[src/rtl/neuron_mac_driver.sv]
// neuron_mac_driver: per-neuron fetch/multiply/accumulate sequencer with valid/ready result port.
// Optional bias slot per neuron when NEURON_BIAS_EN is defined.
module neuron_mac_driver #(
  parameter int N           = 10,
  parameter int Q           = 9,
  parameter int NUM_IN      = 4,
  parameter int NUM_NEURONS = 4,
  parameter int AW          = 8
) (
  input  logic                 clk,
  input  logic                 rst,
  input  logic                 start,
  output logic                 busy,
  output logic                 done,
  output logic [AW-1:0]        x_addr,
  input  logic signed [N-1:0]  x_data,
  output logic [AW-1:0]        w_addr,
  input  logic signed [N-1:0]  w_data,
  output logic                 acc_rst,
  output logic                 acc_add,
  output logic signed [N-1:0]  acc_a,
  input  logic signed [N-1:0]  acc_out,
  output logic signed [N-1:0]  res_data,
  output logic [AW-1:0]        res_idx,
  output logic                 res_valid,
  input  logic                 res_ready
);
`ifdef NEURON_BIAS_EN
  localparam int K = NUM_IN + 1;
`else
  localparam int K = NUM_IN;
`endif
  localparam logic [AW-1:0] I_LAST = AW'(K - 1);
  localparam logic [AW-1:0] N_LAST = AW'(NUM_NEURONS - 1);
  localparam logic signed [2*N-1:0] P_MAX = (2*N)'(2**(N-1) - 1);
  localparam logic signed [2*N-1:0] P_MIN = -P_MAX - 1;
  typedef enum logic [2:0] {IDLE, CLR, RUN, DRAIN, OUT} state_t;
  state_t r_state, w_next;
  logic [AW-1:0] r_i, r_n;
  logic [1:0] r_d;
  logic r_v1, r_b1, r_add, r_done;
  logic signed [N-1:0] r_acc_a, r_res;
  logic signed [2*N-1:0] w_prod, w_sh;
  logic signed [N-1:0] w_sat;
  logic w_bias;
`ifdef NEURON_BIAS_EN
  assign w_bias = r_i == AW'(NUM_IN);
`else
  assign w_bias = 1'b0;
`endif
  assign w_prod = x_data * w_data;
  assign w_sh   = w_prod >>> Q;
  assign w_sat  = w_sh > P_MAX ? P_MAX[N-1:0] : w_sh < P_MIN ? P_MIN[N-1:0] : w_sh[N-1:0];
  always_ff @(posedge clk)
    if (rst) r_state <= IDLE;
    else r_state <= w_next;
  always_comb begin
    w_next = r_state;
    case (r_state)
      IDLE:    w_next = start ? CLR : IDLE;
      CLR:     w_next = RUN;
      RUN:     w_next = r_i == I_LAST ? DRAIN : RUN;
      DRAIN:   w_next = r_d == 2'd2 ? OUT : DRAIN;
      OUT:     w_next = res_ready ? (r_n == N_LAST ? IDLE : CLR) : OUT;
      default: w_next = IDLE;
    endcase
  end
  always_comb begin
    busy      = r_state != IDLE;
    res_valid = r_state == OUT;
    acc_rst   = rst || r_state == CLR;
  end
  // Fetch valid and bias flags follow the address by one cycle to line up with memory data.
  always_ff @(posedge clk)
    if (rst) begin
      r_i     <= '0;
      r_n     <= '0;
      r_d     <= '0;
      r_v1    <= 1'b0;
      r_b1    <= 1'b0;
      r_add   <= 1'b0;
      r_done  <= 1'b0;
      r_acc_a <= '0;
      r_res   <= '0;
    end else begin
      r_i     <= (r_state == RUN && r_i != I_LAST) ? r_i + 1'b1 : '0;
      r_d     <= r_state == DRAIN ? r_d + 1'b1 : '0;
      r_v1    <= r_state == RUN;
      r_b1    <= r_state == RUN && w_bias;
      r_add   <= r_v1;
      r_acc_a <= r_v1 ? (r_b1 ? w_data : w_sat) : '0;
      r_done  <= r_state == OUT && res_ready && r_n == N_LAST;
      if (r_state == DRAIN && r_d == 2'd2) r_res <= acc_out;
      if (r_state == OUT && res_ready) r_n <= r_n == N_LAST ? '0 : r_n + 1'b1;
    end
  assign x_addr   = r_i;
  assign w_addr   = w_bias ? AW'(NUM_IN * NUM_NEURONS) + r_n : AW'(r_n * NUM_IN) + r_i;
  assign acc_add  = r_add;
  assign acc_a    = r_acc_a;
  assign done     = r_done;
  assign res_data = r_res;
  assign res_idx  = r_n;
endmodule

[config.mk]
export PLATFORM = ihp-sg13g2
export DESIGN_NAME = neuron_mac_driver
export DESIGN_NICKNAME = d
export VERILOG_FILES = /design/src/rtl/neuron_mac_driver.sv
export SDC_FILE = /design/constraint.sdc
export NUM_CORES = 1
export LEC_CHECK = 0
export ABC_CLOCK_PERIOD_IN_PS = 4100
export BUFFER_PORTS_ARGS = -buffer_cell sg13g2_buf_2
export CAP_MARGIN = 30
export CELL_PAD_IN_SITES_DETAIL_PLACEMENT = 1
export CELL_PAD_IN_SITES_GLOBAL_PLACEMENT = 1
export CORE_MARGIN = 20
export CORE_UTILIZATION = 40
export CTS_BUF_LIST = sg13g2_buf_2
export DETAILED_ROUTE_END_ITERATION = 16
export GPL_TIMING_DRIVEN = 0
export HOLD_SLACK_MARGIN = 0.03
export PLACE_DENSITY_LB_ADDON = 0.1
export SYNTH_ARGS = -nofsm -noshare
export SYNTH_HDL_FRONTEND = slang
export SYNTH_SLANG_ARGS = --single-unit
[constraint.sdc]
create_clock -name clk -period 4.1 [get_ports clk]
set_clock_uncertainty 0.05 [all_clocks]
set_input_delay 0.82 -clock clk [delete_from_list [all_inputs] [get_ports clk]]
set_output_delay 0.82 -clock clk [all_outputs]
set_load 0.005 [all_outputs]
==> run_results.csv <==
group,metric,value,unit
layout,regArea,0.00216,mm²
detailed_routing,num_vias,9031,
critical_path,r2r_setup_slack,2.33,ns
logic_synthesis,synth_area,0.0145,mm²
logic_synthesis,yosys_register_bits,44,
sta,tightest_slew,0.294,ns
pwr,finalPower,2.94,mW
logic_synthesis,synth_area_leaders,"dfrbpq_1 (15%), xnor2_1 (14%), nand2_1 (8.2%)",
run,cap_violations,0,
logic_synthesis,ys_types,37,
layout,num_antenna_cells,0,
critical_path,crit_type,"primary input to flop",
logic_synthesis,synth_top_area_cell,"dfrbpq_1",
critical_path,crit_path_end_kind,"flop",
die,die_y,231,µm
global_routing,first_global_vias,8984,
hold_path,hold_class,"flop to flop",
critical_path,max_stage_delay,0.22,ns
sta,drv_slew,0,
critical_path,r2r-end,"res_idx[7]",
global_routing,grt_max_degree,9,
sta,max_slew_margin,0.883,
critical_path,crit_required,4.20,ns
status,outcome,"finished, final reports clean",
critical_path,critPathLaunch,"x_data[4]",
die,row_count,49,
cts,cts_sinks,44,
die,coreArea,0.0352,mm²
sta,setup_viol,0,
sta,fin_crit_sh,0.972,
sta,clock.fmax,251,MHz
critical_path,endpoint,"acc_a[8]",
cts,clockRootBuffer,"buf_2",
die,fp.dieArea,0.0532,mm²
logic_synthesis,avgSynthCellArea,12.1,µm²
cts,cts_hold_buf,0,
die,nWellTaps,0,
critical_path,worstPathArrival,4.08,ns
detailed_routing,routed_via_density,6.04,
layout,drive_above_1_share,0.165,
critical_path,startpoint_type,"primary input",
pwr,max-vdd-ir-drop,6410,µV
cts,cts.path.max_buffers,2,
logic_synthesis,yosysWarnings,1,
logic_synthesis,syn_inst,1204,
critical_path,crit_fanout,8,
placed_design,hpwl,32400,µm
critical_path,worstReg2RegStart,"r_state[2]",
die,start_util,0.413,
critical_path,crit_top_cell,"buf_1",
detailed_routing,drc,0,
cts,htree_levels,3,
detailed_routing,routed_wl,40000,µm
layout,multi_input_area,0.0106,mm²
detailed_routing,dr.pass1.iters,4,
logic_synthesis,synth_top_area_frac,0.148,
global_routing,overflow,0,
logic_synthesis,ys_seq_area_frac,0.148,
die,ioPinCount,83,
sta,fin_crit,3.99,ns
placed_design,gp_congestion,0.521,
sta,timing.hold.ws,0.260,ns
sta,hold_viol,0,
global_routing,grt_pass1_wl,59800,µm
cts,clkLatencyLatePin,0.27,ns
global_routing,antenna_found_initial,0,
cts,cts_tree,"done",
pwr,p_per_area,170,mW/mm²
layout,area_delta_synth_final,18.8,%
sta,drv_fanout,0,
placed_design,portBuffers,66,
global_routing,grtUsageTotal,0.0936,
pwr,p_leak,1060,nW
detailed_routing,drt-initial-drc-count,431,
layout,layout.nets,1526,
cts,path_clk_slew,0.07,ns
critical_path,rr_worst_depth,12,
cts,cts_made_buffers,9,
detailed_routing,drtAntennaViolNets,0,
detailed_routing,wl_per_cell,26.7,µm
critical_path,worst_path_max_delay_cell,"xor2_1",
die,die_w,231,µm
layout,final.fill_count,2722,
==> through the flow <==
| stage | util | instance area [µm²] | cells | setup slack [ns] | TNS [ns] |
|---|---|---|---|---|---|
| 2_1_floorplan | - | 14900 | 1247 | 0.601 | 0 |
| 3_3_place_gp | 0.439 | 15500 | 1313 | -0.0639 | -0.376 |
| 3_5_place_dp | 0.452 | 15900 | 1375 | -0.695 | -6.34 |
| 4_1_cts | 0.465 | 16400 | 1424 | 0.0363 | 0 |
| 5_1_grt | 0.491 | 17300 | 1494 | -0.0523 | -0.189 |
| 6_report | 0.491 | 17300 | 1494 | 0.115 | 0 |
==> critical path: cells and delay by family <==
family | cells | cell delay, ns
XOR/XNOR | 5 | 0.71
AO/OA/AOI/OAI | 8 | 1.07
AND/OR/NAND/NOR | 4 | 0.46
buffers and inverters | 11 | 1.01
==> what timing repair did <==
item,CTS,global route
pin swaps,29,83
resized for setup,22,79
endpoints found under the setup margin,10,9
setup buffers,36,73
==> synth_stat cells (all sizes together) <==
cell    number
xor2        56
a221oi      18
nand2b      35
a22oi       38
tiehi        1
nor3        34
dfrbpq      44
nand4       36
xnor2      140
nand2      174
nor2        87
a21oi       85
o21ai      113
or2         20
and3        10
mux2        13
a21o        29
or3          4
mux4         1
inv         41
nor4        16
buf        110
and2        28
or4          5
nand3b      10
nor2b       11
nand3       40
and4         5
==> cells by family after synthesis <==
family,count (synthesis),synth area share
flops,44,0.148
mux,14,0.0188
simple gates,515,0.309
compound gates,283,0.197
buf+inv,151,0.131
xor+xnor,196,0.196
other cells,1,0.000499
==> layout by cell type, fill, tap and decap left out, types with 18 or more instances in the layout <==
| master | n |
|---|---|
| nand2b_1 | 34 |
| a21oi_1 | 75 |
| nand2_1 | 158 |
| a22oi_1 | 38 |
| xnor2_1 | 140 |
| nor3_1 | 30 |
| nand3_1 | 40 |
| nor2_1 | 86 |
| inv_1 | 44 |
| buf_1 | 142 |
| buf_2 | 136 |
| dfrbpq_1 | 44 |
| and2_1 | 28 |
| tiehi | 44 |
| buf_4 | 29 |
| nand4_1 | 36 |
| o21ai_1 | 113 |
| xor2_1 | 56 |
| or2_1 | 20 |
| a21o_1 | 29 |
| buf_8 | 36 |
| a221oi_1 | 18 |
==> flip-flops by register name, indices dropped and copies added (netlist names) <==
name      flops
r_v1          1
res_data     10
acc_add       1
r_d           2
done          1
r_state       3
acc_a        10
res_idx       8
x_addr        8
==> per-layer routing <==
layer / track usage / up-vias / wire [µm]
Metal1: - / 4659 / -
Metal2: 0.229 / 4151 / 21000
Metal3: 0.153 / 219 / 17300
Metal4: 0.000651 / 2 / 1630
Metal5: 0 / - / 38
==> power breakdown <==
group | total [mW] | internal, mW | switching [mW]
clock | 0.150 | 0.0466 | 0.103
combinational | 2.19 | 0.991 | 1.20
sequential | 0.602 | 0.598 | 0.00366
==> how the worst min path moves through the flow <==
stage / to / slack, ns / depth (start not counted) / startpoint
2_1_floorplan: r_d[0] / 0.21 / 1 / r_d[0]
3_3_place_gp: r_d[0] / 0.22 / 1 / r_d[0]
3_5_place_dp: res_data[8] / 0.24 / 2 / res_data[8]
4_1_cts: res_data[8] / 0.26 / 2 / res_data[8]
5_1_grt: res_data[7] / 0.28 / 2 / res_data[7]
6_report: res_data[8] / 0.26 / 2 / res_data[8]
==> cell type report <==
| type | instances | share of cell area |
|---|---|---|
| clock buffer | 9 | 0.00473 |
| buffer | 107 | 0.0967 |
| timing repair buffer | 237 | 0.129 |
| multi-input combinational | 1008 | 0.612 |
| sequential | 44 | 0.125 |
| clock inverter | 4 | 0.00126 |
| tie | 44 | 0.0185 |
| inverter | 41 | 0.0130 |
(Power assumes the default switching activity.)
